`src/rtl/serial_subtractor_32bit.sv`:
```
// serial_subtractor_32bit
//   Slice-serial subtractor: diff = a - b - b_in (mod 2^WIDTH), SLICE bits per clock through a
//   registered borrow chain. Operands are accepted with a valid/ready handshake and the result is
//   held under out_valid until out_ready consumes it. Latency: out_valid is visible after the
//   WIDTH/SLICE-th edge following the accept edge; no overlap between operations.
//
//   Optional macro SUB_ADD_MODE_EN: adds port op (captured with the operands); op = 1 computes
//   a + b + b_in, with b_out reporting carry-out and ovf using the addition overflow rule.
//
// Ports:
//   clk        rising-edge clock
//   rst_n      asynchronous active-low reset
//   in_valid   operands present          in_ready   block can accept operands (IDLE)
//   a, b       minuend / subtrahend      b_in       borrow-in (carry-in when op = 1)
//   op         0 = subtract, 1 = add (only with SUB_ADD_MODE_EN)
//   out_valid  result valid (DONE)       out_ready  consumer accepts result
//   diff       result                    b_out      borrow-out (carry-out when op = 1)
//   zero       diff == 0                 ovf        signed overflow
module serial_subtractor_32bit #(
  parameter int unsigned WIDTH = 32,
  parameter int unsigned SLICE = 4
) (
  input  logic             clk,
  input  logic             rst_n,
  input  logic             in_valid,
  output logic             in_ready,
  input  logic [WIDTH-1:0] a,
  input  logic [WIDTH-1:0] b,
  input  logic             b_in,
`ifdef SUB_ADD_MODE_EN
  input  logic             op,
`endif
  output logic             out_valid,
  input  logic             out_ready,
  output logic [WIDTH-1:0] diff,
  output logic             b_out,
  output logic             zero,
  output logic             ovf
);

  if ((WIDTH % SLICE) != 0) begin : gen_width_check
    $error("serial_subtractor_32bit: WIDTH must be a multiple of SLICE");
  end

  localparam int unsigned NumSlices = WIDTH / SLICE;
  localparam int unsigned CntW      = (NumSlices > 1) ? $clog2(NumSlices) : 1;
  localparam logic [CntW-1:0] LastCnt = CntW'(NumSlices - 1);

  localparam logic [1:0] StIdle = 2'd0;
  localparam logic [1:0] StCalc = 2'd1;
  localparam logic [1:0] StDone = 2'd2;

  logic [1:0]       state_q;
  logic [WIDTH-1:0] a_q, b_q, diff_q, diff_d;
  logic             borrow_q;
  logic [CntW-1:0]  cnt_q;
  logic             b_out_q, zero_q, ovf_q;
  logic             op_q;
  logic             op_add;
  logic [SLICE-1:0] a_sl, b_sl;
  logic [SLICE:0]   slice_res;
  logic             ovf_d;

`ifdef SUB_ADD_MODE_EN
  assign op_add = op;
`else
  assign op_add = 1'b0;
`endif

  // Slice arithmetic and next partial result. In add mode borrow_q carries the carry bit; in both
  // modes the extra top bit of the (SLICE+1)-bit result is the chain bit for the next slice.
  always_comb begin
    a_sl      = a_q[cnt_q*SLICE +: SLICE];
    b_sl      = b_q[cnt_q*SLICE +: SLICE];
    slice_res = '0;
    if (op_q) begin
      slice_res = {1'b0, a_sl} + {1'b0, b_sl} + {{SLICE{1'b0}}, borrow_q};
    end else begin
      slice_res = {1'b0, a_sl} - {1'b0, b_sl} - {{SLICE{1'b0}}, borrow_q};
    end
    diff_d = diff_q;
    diff_d[cnt_q*SLICE +: SLICE] = slice_res[SLICE-1:0];
    if (op_q) begin
      ovf_d = (a_q[WIDTH-1] == b_q[WIDTH-1]) && (diff_d[WIDTH-1] != a_q[WIDTH-1]);
    end else begin
      ovf_d = (a_q[WIDTH-1] != b_q[WIDTH-1]) && (diff_d[WIDTH-1] != a_q[WIDTH-1]);
    end
  end

  always_ff @(posedge clk or negedge rst_n) begin
    if (!rst_n) begin
      state_q  <= StIdle;
      a_q      <= '0;
      b_q      <= '0;
      op_q     <= 1'b0;
      borrow_q <= 1'b0;
      cnt_q    <= '0;
      diff_q   <= '0;
      b_out_q  <= 1'b0;
      zero_q   <= 1'b0;
      ovf_q    <= 1'b0;
    end else begin
      case (state_q)
        StIdle: begin
          if (in_valid) begin
            a_q      <= a;
            b_q      <= b;
            op_q     <= op_add;
            borrow_q <= b_in;
            cnt_q    <= '0;
            diff_q   <= '0;
            state_q  <= StCalc;
          end
        end
        StCalc: begin
          diff_q   <= diff_d;
          borrow_q <= slice_res[SLICE];
          cnt_q    <= cnt_q + 1'b1;
          if (cnt_q == LastCnt) begin
            b_out_q <= slice_res[SLICE];
            zero_q  <= (diff_d == '0);
            ovf_q   <= ovf_d;
            state_q <= StDone;
          end
        end
        StDone: begin
          if (out_ready) begin
            state_q <= StIdle;
          end
        end
        default: state_q <= StIdle;
      endcase
    end
  end

  assign in_ready  = (state_q == StIdle);
  assign out_valid = (state_q == StDone);
  assign diff      = diff_q;
  assign b_out     = b_out_q;
  assign zero      = zero_q;
  assign ovf       = ovf_q;

endmodule

```
`config.mk`:
```
export PLATFORM = ihp-sg13g2
export DESIGN_NAME = serial_subtractor_32bit
export DESIGN_NICKNAME = d
export VERILOG_FILES = /design/src/rtl/serial_subtractor_32bit.sv
export SDC_FILE = /design/constraint.sdc
export NUM_CORES = 1
export LEC_CHECK = 0
export BUFFER_PORTS_ARGS = -buffer_cell sg13g2_buf_2
export CORE_MARGIN = 20
export CORE_UTILIZATION = 50
export CTS_CLUSTER_DIAMETER = 60
export DETAILED_ROUTE_END_ITERATION = 10
export PLACE_DENSITY = 0.74
export SKIP_CTS_REPAIR_TIMING = 1
export SLEW_MARGIN = 20
export SYNTH_ARGS = -nofsm -noshare
export SYNTH_HDL_FRONTEND = slang
export SYNTH_SLANG_ARGS = --single-unit
```
`constraint.sdc`:
```
create_clock -name clk -period 2.02 [get_ports clk]
set_input_delay 0.303 -clock clk [delete_from_list [all_inputs] [get_ports clk]]
set_output_delay 0.303 -clock clk [all_outputs]
set_load 0.05 [all_outputs]
```
## Word-level counts from Yosys, hierarchy flattened

Cells that the tools add are included.

| storage, ports and cells | value |
|---|---|
| register bits | 105 |
| latch bits | 0 |
| bits in writable memories | 0 |
| bits in read-only memories | 0 |
| bits of input ports | 69 |
| output and inout bits | 37 |
| logic and storage cells | 44 |
| memories | 0 |

| cells by class | value |
|---|---|
| $add $sub $neg | 4 |
| $mul | 0 |
| div/mod/pow operators | 0 |
| $lt $le $gt $ge | 0 |
| equality and inequality tests | 8 |
| shift-type cells | 4 |
| muxes and demuxes | 11 |
| bitwise logic cells | 0 |
| reductions and logical operators | 8 |

Operators by type and width:

| kind | count |
|---|---|
| 32-bit case mux with 2 select lines | 1 |
| 32-bit by 6-bit variable part select with 4-bit output | 2 |
| 5-bit negator with 34-bit output | 1 |
| 4-bit by 34-bit variable shift with 32-bit output, first input constant | 1 |
| 4-bit by 34-bit variable part select with 32-bit output | 1 |
| 32-bit bitwise mux | 1 |
| 32-bit logical NOT | 1 |
| 32-bit 2-to-1 mux | 1 |
| 2-bit 2-to-1 mux | 3 |
| 2-bit case mux with 3 select lines | 1 |
| 3-bit case mux with 2 select lines | 1 |
| 2-bit AND reduction | 3 |
| 4-bit by 4-bit subtractor with 5-bit output | 1 |
| 5-bit by 1-bit subtractor with 5-bit output | 1 |
| 2-bit inequality test, second input constant | 2 |
| 3-bit by 1-bit adder with 3-bit output, second input constant | 1 |
| 3-bit equality test, second input constant | 1 |
| 3-bit 2-to-1 mux | 1 |
| 3-bit AND reduction | 1 |
| 2-bit by 1-bit equality test with 1-bit output, second input constant | 1 |
| 2-bit equality test, second input constant | 1 |
| 2-bit logical NOT | 1 |
| 1-bit inequality test | 2 |
| 2-bit by 1-bit inequality test with 1-bit output, second input constant | 1 |
| 4 further kinds | 4 |

## Longest topological paths before layout

Gate-level depths: netlist (run 1).

| depth | value |
|---|---|
| word-level depth | 7 |
| gate-level depth with buffers | 13 |
| gate-level depth less buffers | 9 |

## Worst setup path after synthesis (run 1)

No wires, ideal clock.

| path | value |
|---|---|
| path type | reg-to-reg |
| start | register cnt_q[1] |
| end | register diff_q[11] (netlist: diff[11]) |
| setup time | 0.132 ns |
| data arrival time | 1.437 ns |
| data required time | 1.888 ns |
| path slack | 0.451 ns |
| stages on the path, launching flop included | 12 |
| buffers on the path | 2 |
| clock period less this slack | 1.569 ns |
| cell sequence | dfrbpq_1 buf_16 nand2b_2 nand2b_2 buf_8 o21ai_1 nor4_2 a21o_1 a21oi_2 nor2_2 xnor2_1 o21ai_1 |

| on the way | value |
|---|---|
| longest elaborated chain between the ends | 6 |
| elaborated cells on any way between the ends | 9 |

Ends and longest elaborated chain:

| item | line | source |
|---|---|---|
| start, declared | 56 | `logic [CntW-1:0] cnt_q;` |
| start signal, assigned | 118 | `cnt_q <= cnt_q + 1'b1;` |
| 32-bit by 6-bit variable part select with 4-bit output (on tied branches) | 73, 74 |  |
| 4-bit by 4-bit subtractor with 5-bit output | 79 | `slice_res = {1'b0, a_sl} - {1'b0, b_sl} - {{SLICE{1'b0}}, borrow_q};` |
| 5-bit by 1-bit subtractor with 5-bit output | 79 |  |
| 4-bit by 34-bit variable part select with 32-bit output | 82 | `diff_d[cnt_q*SLICE +: SLICE] = slice_res[SLICE-1:0];` |
| 32-bit bitwise mux * | 82 |  |
| 32-bit case mux with 2 select lines * | 103 | `case (state_q)` |
| end signal, assigned | 116 | `diff_q <= diff_d;` |
| end, declared | 54 | `logic [WIDTH-1:0] a_q, b_q, diff_q, diff_d;` |

Mark *: on every way between the ends. The rest lies on a longest branch, timed or not.
A chain may end at the register's enable or synchronous reset.

## Final worst setup path (run 1)

| path | value |
|---|---|
| start | register cnt_q[1] |
| end | register diff_q[18] (netlist: diff[18]) |

The elaborated chain is that of the path after synthesis.

==> reports/summary.txt, run 1 <==
Final Max Tran Viols - 0
count of cell types in the netlist - 37
Metal4 Routed Length - 704 µm
worst-case vdd ir drop - 12.3 mV
first-pass GRT wire length - 29,200 µm
area of the mapped netlist - 0.00949 mm²
Worst Path Required - 2.21 ns
I/O Buffers - 105
final instance area - 0.0110 mm²
wl on Metal2 - 9260 µm
setup_tns - 0 ns
crit path capture type - flip-flop
Via-to-Cell Ratio - 6.33
Clk pin slew, worst setup/hold paths - 0.04 ns
NetSw - 3.31 mW
commonest non-fill, non-tap cells in the layout - buf_2 (115), dfrbpq_1 (105), mux2_1 (77), nand2_1 (52), o21ai_1 (51)
Max Cap Viol - 0
Post-Route WL - 19,000 µm
sequential share of power - 46.2%
unrepaired setup endpoints after global routing - false
crit path kind - flip-flop to flip-flop
power share of the clock group - 11.3%
Site Rows - 35
Worst Slack Setup Final - 0.155 ns
Crit Path Max Fanout - 7
total number of yosys warnings - 1
TAP cells - 0
Slew @ Worst Pin - 0.423 ns
Worst EP arrival - 2.06 ns
final hold vios - 0
final setup fails - 0
fmax - 536 MHz
min cycle time layout - 1.86 ns
initial antenna violation count - 0
CORE AREA - 0.0182 mm²
DR WL/cell - 30.0 µm
Clock Root Buffer - buf_4
Sw Share - 33.7%
hold slack - 0.155 ns
TritonCTS clock tree - built
die area - 0.0316 mm²
HPWL Detailed - 15,500 µm
pins over their fanout limit - 1
number of synthesized register bits - 105
Chip Width - 178 µm
clk buf depth - 2
vias in the first global route - 4,219
sequential element share of the synthesized area - 54.2%
DRT antenna net count - 0
fillers - 938
initial core utilization - 52.2%
GRT overflow - 0
crit share post-route - 92.3%
cell internal pwr - 6.52 mW
Hold WC Path Type - input pin to flip-flop
DRC - 0
Comb pwr share - 42.5%
I/O Pins - 106
failing checks - fanout limit
share of layout cells above drive strength 1 - 22.9%
Num CTS Buffers - 17
via count - 4,010
Power per Cell Area - 897 mW/mm²
drt pass-1 iters - 4
CP Launch Type - flip-flop
Synth Net Count - 546
status - finished with violations
syn avg cell area - 19.9 µm²
commonest non-fill, non-tap cell in the layout - buf_2
clock sink count - 105
dpl ws - 0.117 ns
placed inst area - 0.0105 mm²
die span in y - 178 µm
Lkg Pwr - 520 nW
Metal3 wire len - 9030 µm
nets@finish - 697
# diodes - 0
DRT iter0 DRCs - 181
GP Congestion - 0.560
fin util - 60.3%
Area Overhead vs Synth - 15.4%
largest net degree at the start of global routing - 17
Synth Instances - 477
Clk Latency, worst-skew pair - 0.33 ns
relative slew slack - 83.1%
H-Tree Level Count - 4
Tot GR Track Use - 8.16%
Setup Skew - 0.00993 ns
## area by class of cell
type	count	area [µm²]	share of cell area, %
Sequential cell	105	5140	47.0
Multi-Input combinational cell	325	3890	35.5
Timing Repair Buffer	162	1390	12.7
Clock buffer	17	392	3.58
Inverter	17	96.2	0.878
Clock inverter	7	38.1	0.348
## per-stage QoR
stage               std cells  power [mW]
floorplan                 477        7.66
global placement          609        8.59
detailed placement        609        8.71
CTS                       633        9.82
global route              633        10.4
finish                    633        9.83
## cells in the mapped netlist
cell      instances  area, µm²
inv_1            15       81.6
nor2b_1           3       27.2
nand2b_1         15        136
nand2b_2          2       29.0
buf_2             6       54.4
buf_4             2       29.0
mux4_1            5        191
mux2_1           77       1400
a21oi_1          11       99.8
buf_16            1       45.4
buf_8             5        118
o21ai_1          51        463
nor2_1           19        138
nand4_1           6       65.3
buf_1            16        116
inv_2             2       14.5
xnor2_1           6       87.1
nand2_1          52        377
or2_1            11       99.8
nor3_1            9       81.6
nor4_2            3       65.3
nor2b_2           1       12.7
and4_1            1       14.5
nand3b_1          1       12.7
nor2_2            1       10.9
xor2_1            2       29.0
nand2_2           1       10.9
and3_1            1       12.7
and2_1            5       45.4
nand3_1          10       90.7
a21oi_2           1       14.5
nor4_1            6       65.3
dfrbpq_1        105       5140
a221oi_1          2       29.0
a22oi_1           6       65.1
or3_1             6       76.2
a21o_1           11        140
## kinds of logic (layout without fill, tap and decap cells)
kind of cell / count (synthesis) / after routing / synth area share (%)
muxes: 82 / 82 / 16.7
DFF: 105 / 105 / 54.2
xor gates and xnor gates: 8 / 8 / 1.22
and+or+nand+nor: 153 / 153 / 14.5
AOI/OAI and AO/OA: 82 / 82 / 8.54
buffers and inverters: 47 / 203 / 4.84
## registers in the layout (all words and copies together), names as in the netlist
signal    cells
cnt_q         3
b_out         1
zero          1
state_q       2
borrow_q      1
ovf           1
diff         32
a_q          32
b_q          32
## path summary, 6_finish.rpt
check                         start        to  slack (ns)  depth (start not counted)
max                        cnt_q[1]  diff[18]        0.16                         10
min                           b[26]   b_q[26]        0.16                          2
max reg2reg                cnt_q[1]  diff[18]        0.16                         10
min reg2reg                diff[28]  diff[28]        0.29                          2
max in group asynchronous     rst_n  diff[20]        1.23                          4
min in group asynchronous     rst_n   a_q[15]        0.34                          2
## power groups by stage
stage          Clock (mW)  Sequential [mW]  Combinational [mW]
3_5_place_dp            0             4.59                4.12
5_1_grt              1.20             4.63                4.54
2_1_floorplan           0             4.75                2.91
6_report             1.11             4.54                4.18
4_1_cts              1.13             4.55                4.14
3_3_place_gp            0             4.57                4.02
## critical path: stages, from the launching register on
cell	delay, ns
dfrbpq_1	0.24
buf_1	0.17
or3_1	0.17
nor2_1	0.06
nor4_2	0.20
nand3_1	0.15
a21oi_1	0.15
o21ai_1	0.09
xnor2_1	0.14
nand2b_2	0.21
o21ai_1	0.13
## metal layers
metal / GRT usage (%) / vias to the layer above / share of wire [%]
Metal3: 13.6 / 86 / 48
Metal1: - / 2066 / -
Metal4: 0.0289 / 0 / 3.7
Metal5: 0 / - / 0
Metal2: 19.7 / 1858 / 49
(Power assumes the default switching activity.)
==> run 2: changes to the inputs <==
Settings changed: CORE_ASPECT_RATIO set to 0.8.
==> run 2 against run 1 <==
Compared with the run above: the flow still finishes with violations (fanout limit); power rose by 11%; routed wire length rose by 1.8%; global-route usage barely moved; worst hold slack improved by 0.037 ns; maximum frequency fell by 3.4%; largest power group is now combinational logic.
==> reports/summary.txt, run 2 (synthesis results as in run 1) <==
fin util - 63.2%
commonest non-fill, non-tap cells in the layout - buf_2 (113), dfrbpq_1 (105), mux2_1 (77), buf_1 (53), nand2_1 (52)
Lkg Pwr - 498 nW
I/O Buffers - 105
worst-case vdd ir drop - 18.9 mV
DRT iter0 DRCs - 196
crit path capture type - flip-flop
hold slack - 0.193 ns
failing checks - fanout limit
TritonCTS clock tree - built
Area Overhead vs Synth - 19.8%
Crit Path Max Fanout - 6
Site Rows - 31
DRC - 0
Tot GR Track Use - 8.19%
clock sink count - 105
H-Tree Level Count - 4
final setup fails - 0
die span in y - 163 µm
largest net degree at the start of global routing - 17
Final Max Tran Viols - 0
die area - 0.0317 mm²
HPWL Detailed - 15,400 µm
via count - 4,008
fmax - 518 MHz
pins over their fanout limit - 1
Num CTS Buffers - 17
commonest non-fill, non-tap cell in the layout - buf_2
TAP cells - 0
Hold WC Path Type - input pin to flip-flop
nets@finish - 703
Via-to-Cell Ratio - 6.27
DRT antenna net count - 0
first-pass GRT wire length - 29,100 µm
DR WL/cell - 30.3 µm
# diodes - 0
Clock Root Buffer - buf_8
Worst Slack Setup Final - 0.0895 ns
GP Congestion - 0.536
clk buf depth - 2
Clk Latency, worst-skew pair - 0.30 ns
CORE AREA - 0.0180 mm²
Cell Count, Final, Fillers Out - 639
min cycle time layout - 1.93 ns
Max Cap Viol - 0
GRT overflow - 0
drt pass-1 iters - 4
final hold vios - 0
I/O Pins - 106
vias in the first global route - 4,177
Power per Cell Area - 959 mW/mm²
relative slew slack - 88.1%
Clk pin slew, worst setup/hold paths - 0.03 ns
share of layout cells above drive strength 1 - 22.7%
initial antenna violation count - 0
Chip Width - 194 µm
status - finished with violations
dpl ws - 0.0311 ns
placed cells - 611
crit path kind - flip-flop to flip-flop
initial core utilization - 52.7%
CP Launch Type - flip-flop
Slew @ Worst Pin - 0.297 ns
Setup Skew - 0.0124 ns
Worst EP arrival - 2.10 ns
fillers - 878
Worst Path Required - 2.19 ns
Post-Route WL - 19,300 µm
setup_tns - 0 ns
crit share post-route - 95.6%
## run 2: cell type report
cell class / instances / area, µm² / share of cell area (%)
clock buffers: 17 / 749 / 6.59
clock inverters: 7 / 38.1 / 0.335
inverters: 17 / 96.2 / 0.846
multi-input cells: 325 / 3900 / 34.3
flip-flops and latches: 105 / 5140 / 45.2
repair buffers: 168 / 1450 / 12.7
## run 2: per-layer routing
| layer | track usage [%] | share of wire [%] | wire length [µm] |
|---|---|---|---|
| Metal5 | 0 | 0.067 | 13 |
| Metal4 | 0 | 2.3 | 445 |
| Metal3 | 14.0 | 47 | 9060 |
| Metal2 | 19.2 | 51 | 9820 |
## run 2: path summary, 6_finish.rpt
| kind | startpoint | to | slack [ns] | cells after the start |
|---|---|---|---|---|
| max | cnt_q[2] | diff[2] | 0.09 | 12 |
| min | a[3] | a_q[3] | 0.19 | 2 |
| max reg2reg | cnt_q[2] | diff[2] | 0.09 | 12 |
| min reg2reg | diff[29] | diff[29] | 0.29 | 2 |
| max in group asynchronous | rst_n | diff[28] | 1.09 | 4 |
| min in group asynchronous | rst_n | diff[10] | 0.23 | 1 |
## run 2: where the power goes
part	switching (mW)	internal, mW	total, mW
Sequential	0.397	4.13	4.53
Combinational	2.57	2.02	4.59
Clock	0.596	1.20	1.79
Total	3.56	7.34	10.9
## run 2: critical path: stages (launching register included)
cell and delay [ns]:
dfrbpq_1 0.22, buf_2 0.15, buf_1 0.13, mux2_1 0.12
nor2_1 0.04, o21ai_1 0.17, nand3_1 0.19, a21oi_2 0.13
o21ai_1 0.10, xnor2_1 0.16, nand2b_2 0.18, buf_4 0.12
o21ai_1 0.09
## run 2: stage by stage
step           cell area [µm²]  total power, mW
2_1_floorplan             9490             7.66
3_3_place_gp             10500             8.57
3_5_place_dp             10500             8.68
4_1_cts                  11300             10.5
5_1_grt                  11400             11.4
6_report                 11400             10.9
==> run 3: changes to the inputs <==
Settings changed: CTS_BUF_LIST set to sg13g2_buf_8.
==> run 3 against run 2 <==
Compared with the run above: the flow still finishes with violations (fanout limit); non-clock buffer count down 3; worst hold slack gained 0.070 ns; global-route usage fell by 0.13 points; critical path type unchanged.
==> reports/summary.txt, run 3 (synthesis results as in run 1) <==
Clk pin slew, worst setup/hold paths - 0.03 ns
setup_tns - 0 ns
crit path capture type - flip-flop
final hold vios - 0
commonest non-fill, non-tap cells in the layout - buf_2 (113), dfrbpq_1 (105), mux2_1 (77), nand2_1 (52)
DRC - 0
die span in y - 163 µm
Area Overhead vs Synth - 15.9%
Via-to-Cell Ratio - 6.19
Worst Path Required - 2.11 ns
unrepaired setup endpoints after global routing - false
Crit Path Max Fanout - 7
Lkg Pwr - 508 nW
NetSw - 3.38 mW
first-pass GRT wire length - 28,900 µm
placed cells - 611
CORE AREA - 0.0180 mm²
WP depth - 11
Comb pwr share - 43.8%
min cycle time layout - 1.85 ns
Site Rows - 31
H-Tree Level Count - 4
relative slew slack - 87.9%
CP Launch Type - flip-flop
vias in the first global route - 4,156
Num CTS Buffers - 17
power share of the clock group - 11.1%
CP delay by family, top - compound AO/OA/AOI/OAI gates
Power per Cell Area - 914 mW/mm²
Worst EP arrival - 1.94 ns
sequential share of power - 45.0%
cell internal pwr - 6.66 mW
Final Max Tran Viols - 0
drt pass-1 iters - 4
DRT iter0 DRCs - 182
failing checks - fanout limit
commonest non-fill, non-tap cell in the layout - buf_2
nets@finish - 700
TritonCTS clock tree - built
Chip Width - 194 µm
HPWL Detailed - 15,400 µm
Max Cap Viol - 0
share of layout cells above drive strength 1 - 22.6%
initial core utilization - 52.7%
TAP cells - 0
DR WL/cell - 29.9 µm
worst-path cell chain - buf_2 -> buf_1 -> mux2_1 -> nor2_1 -> o21ai_1 -> nand3_1 -> a21oi_2 -> o21ai_1 -> xnor2_1 -> nand2b_2 -> o21ai_1
crit share post-route - 91.7%
clk buf depth - 2
WP buf/inv - 2
crit path kind - flip-flop to flip-flop
Tot Pwr - 10.0 mW
pins over their fanout limit - 1
cell mode on critical path - o21ai_1
worst-case vdd ir drop - 12.8 mV
crit-path max cell delay - 0.22 ns
Post-Route WL - 19,000 µm
GRT overflow - 0
worst r2r path cells - 11
slowest CP cell - dfrbpq_1
status - finished with violations
Sw Share - 33.7%
Clk Latency, worst-skew pair - 0.23 ns
Setup Skew - 0.00224 ns
I/O Buffers - 105
GP Congestion - 0.536
Cell Count, Final, Fillers Out - 636
largest net degree at the start of global routing - 17
via count - 3,937
Tot GR Track Use - 8.06%
DRT antenna net count - 0
fmax - 540 MHz
Hold Path Depth - 2
die area - 0.0317 mm²
initial antenna violation count - 0
final setup fails - 0
Hold WC Path Type - input pin to flip-flop
I/O Pins - 106
Slew @ Worst Pin - 0.304 ns
# diodes - 0
Clock Root Buffer - buf_8
clock sink count - 105
## run 3: changes by cell type in the layout (fill, tap and decap cells not counted), sizes merged
cell	previous run	this run
buf	185	182
## run 3: per-layer routing
| layer | routed length (µm) | share of wire (%) | global-route usage [%] | vias to the layer above |
|---|---|---|---|---|
| Metal4 | 375 | 2.0 | 0.0141 | 0 |
| Metal2 | 9560 | 50 | 18.8 | 1800 |
| Metal5 | 0 | 0 | 0 | - |
| Metal3 | 9090 | 48 | 13.9 | 72 |
| Metal1 | - | - | - | 2065 |
## run 3: area by class of cell
class | instances | area (µm²)
fill | 917 | 7000
sequential | 105 | 5140
multi-input combinational | 325 | 3900
timing repair buffer | 165 | 1420
clock buffer | 17 | 401
inverter | 17 | 96.2
clock inverter | 7 | 38.1
## run 3: stage by stage
step | setup WS [ns] | hold WS (ns) | utilization [%] | area (µm²)
2_1_floorplan | 0.451 | 0.297 | - | 9490
3_3_place_gp | 0.122 | 0.274 | 58.4 | 10500
3_5_place_dp | 0.0311 | 0.281 | 58.4 | 10500
4_1_cts | 0.0214 | 0.248 | 60.9 | 11000
5_1_grt | 0.00185 | 0.245 | 61.1 | 11000
6_report | 0.168 | 0.263 | 61.1 | 11000
## run 3: power by group through the flow
| stage | Clock (mW) | Sequential, mW | Combinational, mW |
|---|---|---|---|
| floorplan | 0 | 4.75 | 2.91 |
| global placement | 0 | 4.54 | 4.03 |
| detailed placement | 0 | 4.56 | 4.12 |
| CTS | 1.13 | 4.53 | 4.14 |
| global route | 1.20 | 4.61 | 4.79 |
| finish | 1.12 | 4.52 | 4.41 |
## run 3: final timing paths
check | start | endpoint | slack (ns)
min in group asynchronous | rst_n | diff[9] | 0.30
worst max register to register | cnt_q[2] | diff[10] | 0.17
max in group asynchronous | rst_n | diff[28] | 1.05
worst min-delay path | a[3] | a_q[3] | 0.26
worst min register to register | diff[29] | diff[29] | 0.29
worst max-delay path | cnt_q[2] | diff[10] | 0.17
